## src/rtl/pmem_arbiter_if.sv

```systemverilog
// Program-memory read-port bundle: fetch and load requesters, plus the memory address/data pair.
// The master side drives requests and the memory word; the slave side is the arbiter.
interface pmem_arbiter_if #(
   parameter int WORD_WIDTH = 16,
   parameter int ADDR_WIDTH = 12
);
   logic                  if_req;
   logic [ADDR_WIDTH-1:0] if_addr;
   logic                  if_flush;
   logic                  if_gnt;
   logic                  if_rvalid;
   logic [WORD_WIDTH-1:0] if_rdata;
   logic                  ld_req;
   logic [ADDR_WIDTH-1:0] ld_addr;
   logic                  ld_gnt;
   logic                  ld_rvalid;
   logic [WORD_WIDTH-1:0] ld_rdata;
   logic [ADDR_WIDTH-1:0] pmem_addr;
   logic [WORD_WIDTH-1:0] pmem_word;

   modport master (
      output if_req, if_addr, if_flush, ld_req, ld_addr, pmem_word,
      input  if_gnt, if_rvalid, if_rdata, ld_gnt, ld_rvalid, ld_rdata, pmem_addr
   );

   modport slave (
      input  if_req, if_addr, if_flush, ld_req, ld_addr, pmem_word,
      output if_gnt, if_rvalid, if_rdata, ld_gnt, ld_rvalid, ld_rdata, pmem_addr
   );
endinterface

```

## src/rtl/pmem_arbiter.sv

```systemverilog
// Fetch/load arbiter for the program-memory read port; grant is combinational, data returns 1 cycle later.
// No stall path: a denied requester holds its request, and a starving load is forced through after STARVE_LIMIT denials.
module pmem_arbiter #(
   parameter int WORD_WIDTH   = 16,
   parameter int ADDR_WIDTH   = 12,
   parameter int STARVE_LIMIT = 3
) (
   input logic           clock,
   input logic           reset,
   pmem_arbiter_if.slave bus
);
   typedef enum logic [1:0] {
      OWNER_NONE = 2'd0,
      OWNER_IF   = 2'd1,
      OWNER_LD   = 2'd2
   } owner_t;

   localparam logic [3:0] LIMIT = 4'(STARVE_LIMIT);

   owner_t                owner_q, owner_d;
   logic [3:0]            starve_cnt_q, starve_cnt_d;
   logic [ADDR_WIDTH-1:0] last_addr_q, last_addr_d;
   logic                  grant_if, grant_ld;
   logic                  if_rvalid, ld_rvalid;

   always_ff @(posedge clock) begin
      if (reset) begin
         owner_q      <= OWNER_NONE;
         starve_cnt_q <= 4'd0;
         last_addr_q  <= '0;
      end else begin
         owner_q      <= owner_d;
         starve_cnt_q <= starve_cnt_d;
         last_addr_q  <= last_addr_d;
      end
   end

   always_comb begin
      grant_if     = 1'b0;
      grant_ld     = 1'b0;
      owner_d      = OWNER_NONE;
      starve_cnt_d = starve_cnt_q;
      last_addr_d  = last_addr_q;
      // A flush frees the cycle, so a pending load takes it even without starvation.
      if (!reset) begin
         if (bus.ld_req && (starve_cnt_q == LIMIT || !bus.if_req || bus.if_flush)) begin
            grant_ld    = 1'b1;
            owner_d     = OWNER_LD;
            last_addr_d = bus.ld_addr;
         end else if (bus.if_req && !bus.if_flush) begin
            grant_if    = 1'b1;
            owner_d     = OWNER_IF;
            last_addr_d = bus.if_addr;
         end
      end
      if (grant_ld || !bus.ld_req) begin
         starve_cnt_d = 4'd0;
      end else if (starve_cnt_q < LIMIT) begin
         starve_cnt_d = starve_cnt_q + 4'd1;
      end
   end

   assign if_rvalid = !reset && (owner_q == OWNER_IF) && !bus.if_flush;
   assign ld_rvalid = !reset && (owner_q == OWNER_LD);

   // Holding last_addr while idle keeps the memory output stable.
   assign bus.pmem_addr = grant_ld ? bus.ld_addr : (grant_if ? bus.if_addr : last_addr_q);
   assign bus.if_gnt    = grant_if;
   assign bus.ld_gnt    = grant_ld;
   assign bus.if_rvalid = if_rvalid;
   assign bus.ld_rvalid = ld_rvalid;
   assign bus.if_rdata  = if_rvalid ? bus.pmem_word : '0;
   assign bus.ld_rdata  = ld_rvalid ? bus.pmem_word : '0;

   a_exclusive : assert property (@(posedge clock)
      !(grant_if && grant_ld) && !(if_rvalid && ld_rvalid));
endmodule

```

## src/flat_wrapper.sv

```systemverilog
// flat-port wrapper written by rule: the top's interface ports become plain ports
module pmem_arbiter_flat 
#(
   parameter int WORD_WIDTH   = 16,
   parameter int ADDR_WIDTH   = 12,
   parameter int STARVE_LIMIT = 3
)
  (clock, reset, bus_if_req, bus_if_addr, bus_if_flush, bus_ld_req, bus_ld_addr, bus_pmem_word, bus_if_gnt, bus_if_rvalid, bus_if_rdata, bus_ld_gnt, bus_ld_rvalid, bus_ld_rdata, bus_pmem_addr);
  pmem_arbiter_if #(.WORD_WIDTH(WORD_WIDTH), .ADDR_WIDTH(ADDR_WIDTH)) bus_i ();
  input logic clock;
  input logic reset;
  input wire logic [$bits(bus_i.if_req)-1:0] bus_if_req;
  input wire logic [$bits(bus_i.if_addr)-1:0] bus_if_addr;
  input wire logic [$bits(bus_i.if_flush)-1:0] bus_if_flush;
  input wire logic [$bits(bus_i.ld_req)-1:0] bus_ld_req;
  input wire logic [$bits(bus_i.ld_addr)-1:0] bus_ld_addr;
  input wire logic [$bits(bus_i.pmem_word)-1:0] bus_pmem_word;
  output wire logic [$bits(bus_i.if_gnt)-1:0] bus_if_gnt;
  output wire logic [$bits(bus_i.if_rvalid)-1:0] bus_if_rvalid;
  output wire logic [$bits(bus_i.if_rdata)-1:0] bus_if_rdata;
  output wire logic [$bits(bus_i.ld_gnt)-1:0] bus_ld_gnt;
  output wire logic [$bits(bus_i.ld_rvalid)-1:0] bus_ld_rvalid;
  output wire logic [$bits(bus_i.ld_rdata)-1:0] bus_ld_rdata;
  output wire logic [$bits(bus_i.pmem_addr)-1:0] bus_pmem_addr;
  assign bus_i.if_req = bus_if_req;
  assign bus_i.if_addr = bus_if_addr;
  assign bus_i.if_flush = bus_if_flush;
  assign bus_i.ld_req = bus_ld_req;
  assign bus_i.ld_addr = bus_ld_addr;
  assign bus_i.pmem_word = bus_pmem_word;
  assign bus_if_gnt = bus_i.if_gnt;
  assign bus_if_rvalid = bus_i.if_rvalid;
  assign bus_if_rdata = bus_i.if_rdata;
  assign bus_ld_gnt = bus_i.ld_gnt;
  assign bus_ld_rvalid = bus_i.ld_rvalid;
  assign bus_ld_rdata = bus_i.ld_rdata;
  assign bus_pmem_addr = bus_i.pmem_addr;
  pmem_arbiter #(.WORD_WIDTH(WORD_WIDTH), .ADDR_WIDTH(ADDR_WIDTH), .STARVE_LIMIT(STARVE_LIMIT)) u_core (.clock(clock), .reset(reset), .bus(bus_i));
endmodule
```

## config.mk

```make
export PLATFORM = asap7
export DESIGN_NAME = pmem_arbiter_flat
export DESIGN_NICKNAME = d
export VERILOG_FILES = /design/src/rtl/pmem_arbiter_if.sv /design/src/rtl/pmem_arbiter.sv /design/src/flat_wrapper.sv
export SDC_FILE = /design/constraint.sdc
export NUM_CORES = 1
export LEC_CHECK = 0
export CAP_MARGIN = 20
export CORE_UTILIZATION = 57
export CORNER = BC
export CTS_CLUSTER_SIZE = 12
export DETAILED_ROUTE_END_ITERATION = 6
export DONT_BUFFER_PORTS = 1
export HOLD_SLACK_MARGIN = 2.0
export PLACE_DENSITY = 0.78
export SYNTH_ARGS = -nofsm -noshare
export SYNTH_HDL_FRONTEND = slang
export SYNTH_SLANG_ARGS = --single-unit
```

## constraint.sdc

```tcl
# times in ps, capacitances in fF
create_clock -name clock -period 160 [get_ports clock]
set_clock_uncertainty 20 [all_clocks]
set_input_delay 8 -clock clock [delete_from_list [all_inputs] [get_ports clock]]
set_output_delay 8 -clock clock [all_outputs]
set_load 5 [all_outputs]
```

==> results.toml, run 1 <==
[run_status]
outcome = "complete, but fails checks"
failed_checks = "negative setup slack"

[setup_path]
cp-end-kind = "output pin"
cp_max_fanout = 7
critPathArrivalTime_ps = 183
critical_path.cell_chain = "NOR2x1 > AO211x2 > NAND2x2 > OA211x2"
worstSetupPathType = "reg -> out"
timing.critical_path.slowest_stage_cell = "DFFHQNx1_ASAP7_75t_R"
worst_ep_required_time_ps = 132
worstSetupStartpointType = "flop"
critical_path.max_stage_delay_ps = 45

[logic_synthesis]
post_synth.cell_area_avg_um2 = 0.1311
synth.net_count = 217
yosysUniqueCellTypes = 25
synth_largest_area_cell = "DFFHQNx1_ASAP7_75t_R"
syn-instance-count = 172
yosys_register_bits = 18
yosysTopAreaCellShare_pct = 23.27
async_flop_share_pct = 0
synth.yosys.warnings = 1
synth_ff_type = "DFFHQNx1_ASAP7_75t_R"
synth_sequential_area_ratio_pct = 23.27
synth_area_leaders = "DFFHQNx1_ASAP7_75t_R, AND2x2_ASAP7_75t_R, OA221x2_ASAP7_75t_R"
mappedNetlistArea_um2 = 22.56

[timing]
fmaxAchievable_mhz = 4745
setup_total_negative_slack_ps = -1855
finalSetupViolCount = 64
final_critical_path_setup_slack_ps = -50.74
maxSlewHeadroom_pct = 79.60
final_max_slew_viol_count = 0
layout_min_cycle_time_ps = 210.7
tightestPinTransition_ps = 65.28
hold_violations = 0
fin_crit_sh_pct = 131.7
unrepaired_setup_endpoints_after_global_routing = "true"

[pwr]
power_density_mw_per_mm2 = 14400
irDropWorstVdd_mv = 5.572
power_leakage_uw = 0.02424

[detailed_routing]
detailroute.via_count = 2601
drc = 0
drt_iter0_markers = 49
route.antenna.remaining_nets = 0
finalWirelength_um = 903
vias_per_cell = 7.673
drt-pass1-iter-count = 4
wl_per_cell_um = 2.664

[layout]
mostFrequentLayoutCell = "BUFx2_ASAP7_75t_R"
final_core_util_pct = 92.17
leading_cell_types_in_the_layout_fill_and_taps_excluded = "BUFx2_ASAP7_75t_R, AND2x4_ASAP7_75t_R, DFFHQNx1_ASAP7_75t_R"
ant_cells = 0
fillerInstances = 111
total_nets_final = 339
stdcell_count = 339
drive_above_1_share_pct = 75.77
syn_to_final_growth_pct = 58.95

[place]
gp_congestion = 0.5499
dp_hpwl_um = 401
dpl_worst_slack_ps = -15.51
numPortBuffers = 0
dp.cells = 213

[cts]
worstSkewPairLatency_ps = 35
numClockSinks = 18
path_clk_slew_ps = 27
cts.root.buffer_cell = "BUFx2_ASAP7_75t_R"
cts-htree-levels = 1
cts_buffers = 3
cts_tree = "built"
cts_max_path_buffers = 2

[floorplanning]
core_region_area_um2 = 38.90
die_area_um2 = 68.72
die_width_um = 8.290
core.rowCount = 23
starting_density_of_the_core_pct = 57.98
die_height_um = 8.290
design.portCount = 93

[grt]
grt_pass1_vias = 2346
grt_pass1_wl_mm = 1.185
grt_remaining_overflow = 0
grt_util_all_layers_pct = 13.96
largest_net_degree_at_the_start_of_global_routing = 25

[min_path]
class_of_the_tightest_hold_or_removal_check = "in -> reg"

[job]
drv.max_cap_violation_count = 0
-- power breakdown --
part	internal (uW)	switching, uW	total [uW]
combinational	112	110	222
sequential	180	11.9	192
clock	40.5	61.4	102
-- cells in the mapped netlist (2+ instances only) --
master	instances
OAI21x1_ASAP7_75t_R	12
OA211x2_ASAP7_75t_R	11
OR2x2_ASAP7_75t_R	2
BUFx3_ASAP7_75t_R	8
AND4x1_ASAP7_75t_R	4
OA22x2_ASAP7_75t_R	11
OA221x2_ASAP7_75t_R	12
DFFHQNx1_ASAP7_75t_R	18
AND3x1_ASAP7_75t_R	4
BUFx2_ASAP7_75t_R	5
AND2x2_ASAP7_75t_R	35
INVx2_ASAP7_75t_R	2
NAND2x1_ASAP7_75t_R	4
AOI21x1_ASAP7_75t_R	13
BUFx6f_ASAP7_75t_R	3
OR4x1_ASAP7_75t_R	13
INVx1_ASAP7_75t_R	5
NOR2x1_ASAP7_75t_R	3
-- kinds of logic after synthesis --
logic type	after synthesis	synth area share, %
flip-flops	18	23.27
AO/OA/AOI/OAI	62	40.27
buffers and inverters	24	8.468
AND/OR/NAND/NOR	68	27.99
-- critical path: cells and delay by family, from the launching register on --
kind	cells	cell delay [ps]
flops	1	45
compound gates	2	60
simple gates	2	39
-- metal layers --
metal,vias to the layer above,GRT usage [%],routed length (um)
M5,4,3.908,38
M3,317,31.70,451
M2,1344,24.77,258
M6,0,0,1
M7,-,0,0
M4,53,7.134,153
M1,883,-,-
-- what timing repair did --
action	4_1_cts	5_1_grt
setup buffers	7	2
endpoints found under the hold margin	18	8
cloned	5	0
pin swaps	43	15
resized for setup	51	6
hold buffers	101	8
endpoints found under the setup margin	59	63
-- path summary, 6_finish.rpt --
path | from | end | slack [ps] | cells after the start
setup / recovery | u_core.starve_cnt_q[0]$_SDFFE_PP0N_ | bus_pmem_addr[3] | -51 | 4
hold / removal | bus_if_flush | u_core.last_addr_q[1]$_SDFFE_PP0P_ | 3 | 4
setup reg to reg | u_core.starve_cnt_q[0]$_SDFFE_PP0N_ | u_core.last_addr_q[5]$_SDFFE_PP0P_ | -33 | 6
hold reg to reg | u_core.starve_cnt_q[2]$_SDFFE_PP0N_ | u_core.starve_cnt_q[2]$_SDFFE_PP0N_ | 29 | 2
-- state kept, by name, summed over array words and instances, names as in the netlist --
| signal | cells |
|---|---|
| u_core.last_addr_q | 12 |
| u_core.starve_cnt_q | 4 |
| u_core.owner_q | 2 |
-- through the flow --
stage	hold WS, ps	instance area, um^2	total power (uW)
final	2.574	35.85	516.2
after global routing	3.115	35.85	524.0
after CTS	-1.272	35.05	497.8
after detailed placement	-1.265	23.74	329.8
after global placement	-1.359	23.74	327.3
after floorplan	-1.575	22.96	335.1
-- final cells by class --
type                    instances  area, um^2  area share, %
repair buffers                132       10.66          29.73
multi-input cells             131       17.80          49.65
well taps                      46       1.341          3.741
clock buffers                   4      0.3353         0.9353
inverters                       8      0.4666          1.301
flip-flops and latches         18       5.249          14.64
Note: power is estimated with default switching activity, not from simulation.
==> run 2, diff against run 1 <==
- ABC_AREA: not set -> 1
==> run 2 against run 1 <==
The run still ends with negative setup slack unresolved. Final cell count grew 19%. Worst setup slack got worse by 31 ps. Global-route usage is 2.7 points lower.
==> results.toml, run 2 <==
[timing]
fin_crit_sh_pct = 150.9
finalSetupViolCount = 65
hold_violations = 0
final_max_slew_viol_count = 0
maxSlewHeadroom_pct = 85.85
final_critical_path_setup_slack_ps = -81.49
fmaxAchievable_mhz = 4141
tightestPinTransition_ps = 45.28
setup_total_negative_slack_ps = -2296
layout_min_cycle_time_ps = 241.5
unrepaired_setup_endpoints_after_global_routing = "true"

[job]
drv.max_cap_violation_count = 0

[setup_path]
critPathMostFrequentCell = "OAI21x1_ASAP7_75t_R"
worst_ep_required_time_ps = 132
worst_path_dominant_cell_family = "buffers and inverters"
timing.critical_path.depth = 8
cp_max_fanout = 8
reg2reg_depth = 8
critPathArrivalTime_ps = 213
timing.critical_path.slowest_stage_cell = "DFFHQNx1_ASAP7_75t_R"
worstSetupPathType = "reg -> out"
critical_path.endpoint = "bus_pmem_addr[6]"
critical_path_buf_inv_count = 3
reg2reg_slack_ps = -34
setup.worst_path.start = "u_core.starve_cnt_q[3]$_SDFFE_PP0N_"
cp-end-kind = "output pin"
rr_startpoint = "u_core.starve_cnt_q[3]$_SDFFE_PP0N_"
critical_path.cell_chain = "NAND2x1 > INVx2 > AOI21x1 > BUFx3 > OAI21x1 > BUFx6f > NOR3x1 > OAI21x1"
critical_path.max_stage_delay_ps = 45
regToRegEndpoint = "u_core.last_addr_q[8]$_SDFFE_PP0P_"
worstSetupStartpointType = "flop"

[floorplanning]
die_height_um = 8.555
core.rowCount = 23
starting_density_of_the_core_pct = 60.87
design.portCount = 93
die_width_um = 8.555
die_area_um2 = 73.19
core_region_area_um2 = 40.24

[layout]
final_core_util_pct = 95.14
largest_register = "u_core.last_addr_q"
leading_cell_types_in_the_layout_fill_and_taps_excluded = "BUFx2_ASAP7_75t_R, OAI21x1_ASAP7_75t_R, DFFHQNx1_ASAP7_75t_R"
largest_register_ffs = 12
fillerInstances = 89
syn_to_final_growth_pct = 56.31
stdcell_count = 402
mostFrequentLayoutCell = "BUFx2_ASAP7_75t_R"
drive_above_1_share_pct = 59.55
total_nets_final = 402
largest_registers = "u_core.last_addr_q (12), u_core.starve_cnt_q (4), u_core.owner_q (2)"
ant_cells = 0

[detailed_routing]
drt_iter0_markers = 24
detailroute.via_count = 2859
drc = 0
route.antenna.remaining_nets = 0
wl_per_cell_um = 2.537
drt-pass1-iter-count = 4
finalWirelength_mm = 1.020
vias_per_cell = 7.112

[place]
dp.cells = 275
numPortBuffers = 0
dp_hpwl_um = 477.3
dpl_worst_slack_ps = -28.18
gp_congestion = 0.5536

[min_path]
class_of_the_tightest_hold_or_removal_check = "in -> reg"

[grt]
grt_pass1_wl_mm = 1.067
largest_net_degree_at_the_start_of_global_routing = 18
grt_pass1_vias = 2205
grt_util_all_layers_pct = 11.23
grt_remaining_overflow = 0

[logic_synthesis]
yosysUniqueCellTypes = 22
yosys_register_bits = 18
yosysTopAreaCellShare_pct = 21.43
mappedNetlistArea_um2 = 24.49
synth.yosys.warnings = 1
synth_ff_type = "DFFHQNx1_ASAP7_75t_R"
async_flop_share_pct = 0
yosys.cell_count.top_type = "AND2x2_ASAP7_75t_R"
syn-instance-count = 218
synth_area_leaders = "DFFHQNx1_ASAP7_75t_R, AND2x2_ASAP7_75t_R, OAI21x1_ASAP7_75t_R"
post_synth.cell_area_avg_um2 = 0.1124
synth_top_cells_by_count = "AND2x2_ASAP7_75t_R, OAI21x1_ASAP7_75t_R, INVx1_ASAP7_75t_R, DFFHQNx1_ASAP7_75t_R, NOR2x1_ASAP7_75t_R"
synth.net_count = 263
synth_sequential_area_ratio_pct = 21.43
synth_largest_area_cell = "DFFHQNx1_ASAP7_75t_R"

[pwr]
power_leakage_uw = 0.02502
power_density_mw_per_mm2 = 14560
finalPower_uw = 557.4
irDropWorstVdd_mv = 7.249

[cts]
cts_buffers = 3
cts_max_path_buffers = 2
worstSkewPairLatency_ps = 34
cts_tree = "built"
cts.root.buffer_cell = "BUFx2_ASAP7_75t_R"
cts-htree-levels = 1
numClockSinks = 18
path_clk_slew_ps = 29

[run_status]
failed_checks = "negative setup slack"
outcome = "complete, but fails checks"
[run 2: cell count changes in the layout (fill, tap and decap cells not counted), moves of 11 or more]
cell / previous run / this run
AND2x2_ASAP7_75t_R: 2 / 17
AND2x4_ASAP7_75t_R: 34 / 17
AND3x1_ASAP7_75t_R: 2 / 13
AO21x1_ASAP7_75t_R: 0 / 13
INVx1_ASAP7_75t_R: 4 / 17
NAND2x1_ASAP7_75t_R: 3 / 14
NOR2x1_ASAP7_75t_R: 3 / 16
NOR3x1_ASAP7_75t_R: 0 / 11
OA211x2_ASAP7_75t_R: 11 / 0
OA21x2_ASAP7_75t_R: 1 / 12
OA221x2_ASAP7_75t_R: 12 / 0
OA22x2_ASAP7_75t_R: 11 / 0
OAI21x1_ASAP7_75t_R: 12 / 25
OR4x1_ASAP7_75t_R: 12 / 1
[run 2: power breakdown]
part	leakage (uW)	switching, uW	internal [uW]
logic	0.0219	145	120
registers	0.00290	7.42	181
clock network	0.000217	63.1	40.6
total	0.0250	216	342
[run 2: logic make-up after synthesis]
logic type / share of synthesized area [%]
simple gates: 38.27
compound gates: 29.88
buf+inv: 10.42
flops: 21.43
[run 2: worst min-delay path by stage]
stage	startpoint	end	slack (ps)	cells after the start
finish	bus_ld_addr[7]	u_core.last_addr_q[7]$_SDFFE_PP0P_	0.3	6
global route	bus_ld_addr[7]	u_core.last_addr_q[7]$_SDFFE_PP0P_	2	6
CTS	reset	u_core.owner_q[0]$_SDFF_PP0_	-53	1
detailed placement	reset	u_core.owner_q[0]$_SDFF_PP0_	-15	1
global placement	reset	u_core.owner_q[0]$_SDFF_PP0_	-15	1
floorplan	reset	u_core.last_addr_q[3]$_SDFFE_PP0P_	-7	2
[run 2: worst register-to-register path, stage delays in order, from the launching register on]
cell and delay [ps]:
DFFHQNx1_ASAP7_75t_R 45, NAND2x1_ASAP7_75t_R 14, INVx2_ASAP7_75t_R 11, AOI21x1_ASAP7_75t_R 15, INVx3_ASAP7_75t_R 13, BUFx3_ASAP7_75t_R 23
AND3x1_ASAP7_75t_R 26, NOR2x1_ASAP7_75t_R 10, AOI21x1_ASAP7_75t_R 10
[run 2: repair_timing]
| action | in CTS | in global routing |
|---|---|---|
| pin swaps | 6 | 9 |
| setup buffers | 1 | 3 |
| hold endpoints to repair | 18 | 18 |
| cloned | 2 | 0 |
| endpoints found under the setup margin | 64 | 65 |
| hold buffers | 36 | 82 |
| gates resized for setup | 32 | 9 |
[run 2: final cells by class]
cell class	count	area (um^2)	area share, %
Multi-Input combinational cell	160	17.95	46.88
Clock buffer	4	0.3353	0.8759
Tap cell	46	1.341	3.503
Timing Repair Buffer	149	12.10	31.61
Inverter	25	1.312	3.427
Sequential cell	18	5.249	13.71
[run 2: through the flow]
| stage | hold WS, ps | cell area (um^2) |
|---|---|---|
| final | 0.2937 | 38.29 |
| after global routing | 2.389 | 38.29 |
| after CTS | -53.34 | 31.86 |
| after detailed placement | -15.06 | 27.24 |
| after global placement | -15.23 | 27.24 |
| after floorplan | -7.166 | 24.64 |
[run 2: per-layer routing]
| metal | wire length (um) | vias up | part of all wire, % | track usage (%) |
|---|---|---|---|---|
| M7 | 0 | - | 0 | 0 |
| M6 | 0 | 0 | 0 | 0 |
| M5 | 91 | 0 | 8.9 | 5.040 |
| M4 | 145 | 89 | 14 | 4.548 |
| M3 | 508 | 355 | 50 | 24.49 |
| M2 | 275 | 1429 | 27 | 20.32 |
| M1 | - | 986 | - | - |
==> run 3, diff against run 2 <==
- PLACE_DENSITY: 0.78 -> not set
- PLACE_DENSITY_LB_ADDON: not set -> 0.12
==> run 3 against run 2 <==
Wire length increased by 3.5%. Power increased by 0.96%. Worst setup slack got worse by 0.93 ps. Critical path depth unchanged. Combinational power increased by 3%. Sequential power about the same. Sequential share of layout area about the same. The flow still finishes with violations (negative setup slack). Global-route usage increased by 3.8 points. Utilization increased by 0.22 points. Fmax decreased by 0.38%. Clock power about the same. Register-to-register slack got worse by 4 ps.
==> results.toml, run 3 (synthesis gave the netlist of run 2 again) <==
[grt]
grt_pass1_wl_mm = 1.371
largest_net_degree_at_the_start_of_global_routing = 18
grt_remaining_overflow = 0
grt_util_all_layers_pct = 15.01
grt_pass1_vias = 2741

[cts]
cts-htree-levels = 1
cts.root.buffer_cell = "BUFx2_ASAP7_75t_R"
cts_max_path_buffers = 2
cts_buffers = 3
path_clk_slew_ps = 26
worstSkewPairLatency_ps = 35
numClockSinks = 18
cts_tree = "built"

[setup_path]
critical_path.cell_chain = "NAND2x1 > INVx2 > AOI21x1 > INVx3 > NAND3x2 > BUFx3 > OAI21x1 > OAI21x1"
worst_path_dominant_cell_family = "compound AO/OA/AOI/OAI gates"
worstSetupPathType = "reg -> out"
reg2reg_depth = 9
worstSetupStartpointType = "flop"
critPathArrivalTime_ps = 214
timing.critical_path.slowest_stage_cell = "DFFHQNx1_ASAP7_75t_R"
critical_path_buf_inv_count = 3
worst_ep_required_time_ps = 132
cp-end-kind = "output pin"
critical_path.max_stage_delay_ps = 43
cp_max_fanout = 4
timing.critical_path.depth = 8
critPathMostFrequentCell = "OAI21x1_ASAP7_75t_R"

[pwr]
irDropWorstVdd_mv = 7.486
power_switching_share_pct = 38.53
switchingPower_uw = 216.8
share_seq_of_total_power_pct = 33.4
power.combinational.fraction_pct = 48.4
p_clk_share_pct = 18.2
power_density_mw_per_mm2 = 14660
internal_power_uw = 345.9
finalPower_uw = 562.7
power_leakage_uw = 0.02507

[timing]
maxSlewHeadroom_pct = 86.84
layout_min_cycle_time_ps = 242.4
setup_total_negative_slack_ps = -2606
fin_crit_sh_pct = 151.5
finalSetupViolCount = 65
unrepaired_setup_endpoints_after_global_routing = "true"
final_critical_path_setup_slack_ps = -82.41
final_max_slew_viol_count = 0
hold_violations = 0
tightestPinTransition_ps = 42.12
fmaxAchievable_mhz = 4125

[layout]
regArea_um2 = 5.249
drive_above_1_share_pct = 59.50
largest_registers = "u_core.last_addr_q (12), u_core.starve_cnt_q (4), u_core.owner_q (2)"
total_nets_final = 404
largest_register = "u_core.last_addr_q"
syn_to_final_growth_pct = 56.67
ant_cells = 0
fillerInstances = 82
leading_cell_types_in_the_layout_fill_and_taps_excluded = "BUFx2_ASAP7_75t_R, OAI21x1_ASAP7_75t_R, BUFx3_ASAP7_75t_R"
final_core_util_pct = 95.36
mostFrequentLayoutCell = "BUFx2_ASAP7_75t_R"
multi_input_gate_area_in_the_final_layout_um2 = 17.76
largest_register_ffs = 12

[detailed_routing]
drt-pass1-iter-count = 6
drc = 0
finalWirelength_mm = 1.056
wl_m2_um = 264
wl_per_cell_um = 2.614
wl_m4_um = 136
route.antenna.remaining_nets = 0
dr_wl_m3_um = 545
detailroute.via_count = 2913
drt_iter0_markers = 46
maxUsedRoutingLayer = "M5"
vias_per_cell = 7.210

[place]
gp_congestion = 0.5622
numPortBuffers = 0
dpl_worst_slack_ps = -26.93
dp_hpwl_um = 476

[floorplanning]
die_height_um = 8.555
core_region_area_um2 = 40.24
starting_density_of_the_core_pct = 60.87
die_width_um = 8.555
die_area_um2 = 73.19
core.rowCount = 23
design.portCount = 93

[job]
drv.max_cap_violation_count = 0

[min_path]
hold-path-cell-count = 6
class_of_the_tightest_hold_or_removal_check = "in -> reg"

[run_status]
outcome = "complete, but fails checks"
failed_checks = "negative setup slack"
-- run 3: cell types whose count changed in the layout (fill, tap and decap cells not counted), sizes merged --
cell / before / now
BUF: 153 / 155
-- run 3: layout make-up --
type | count | share of cell area, %
Tap cell | 46 | 3.495
Clock buffer | 4 | 0.8739
Multi-Input combinational cell | 160 | 46.28
Sequential cell | 18 | 13.68
Timing Repair Buffer | 151 | 32.37
Inverter | 25 | 3.305
-- run 3: power groups by stage --
stage                     sequential [uW]  clock [uW]  combinational, uW
after global routing                  188         105                277
final                                 188         102                272
after global placement                193           0                177
after detailed placement              193           0                180
after floorplan                       193           0                161
after CTS                             187        98.1                247
-- run 3: worst paths after layout --
path / from / endpoint / slack, ps
min reg2reg: u_core.starve_cnt_q[2]$_SDFFE_PP0N_ / u_core.starve_cnt_q[2]$_SDFFE_PP0N_ / 31
max: u_core.starve_cnt_q[2]$_SDFFE_PP0N_ / bus_pmem_addr[2] / -82
min: bus_if_addr[4] / u_core.last_addr_q[4]$_SDFFE_PP0P_ / 1
max reg2reg: u_core.starve_cnt_q[3]$_SDFFE_PP0N_ / u_core.last_addr_q[1]$_SDFFE_PP0P_ / -38
-- run 3: routing by layer --
layer / GRT usage (%) / vias up
M6: 0 / 0
M2: 23.41 / 1426
M4: 6.137 / 116
M7: 0 / -
M3: 32.79 / 380
M5: 11.00 / 0
M1: - / 991
-- run 3: repair_timing --
item	4_1_cts	5_1_grt
gates cloned	2	1
pin swaps	0	11
setup buffers	3	3
hold buffers	101	13
hold endpoints to repair	18	11
resized for setup	27	8
endpoints found under the setup margin	64	65
-- run 3: stage by stage --
stage	cell area (um^2)	hold slack, ps	instances
final	38.37	1.213	404
after global routing	38.37	0.4539	404
after CTS	36.87	-3.337	387
after detailed placement	27.47	-14.34	277
after global placement	27.47	-14.38	277
after floorplan	24.64	-7.166	218
-- run 3: worst reg2reg max path, stage by stage (launching register included) --
cell	delay [ps]
DFFHQNx1_ASAP7_75t_R	45
NAND2x1_ASAP7_75t_R	13
INVx2_ASAP7_75t_R	9
AOI21x1_ASAP7_75t_R	14
INVx3_ASAP7_75t_R	13
BUFx3_ASAP7_75t_R	16
BUFx6f_ASAP7_75t_R	16
AND3x1_ASAP7_75t_R	22
NOR2x1_ASAP7_75t_R	11
AOI21x1_ASAP7_75t_R	10
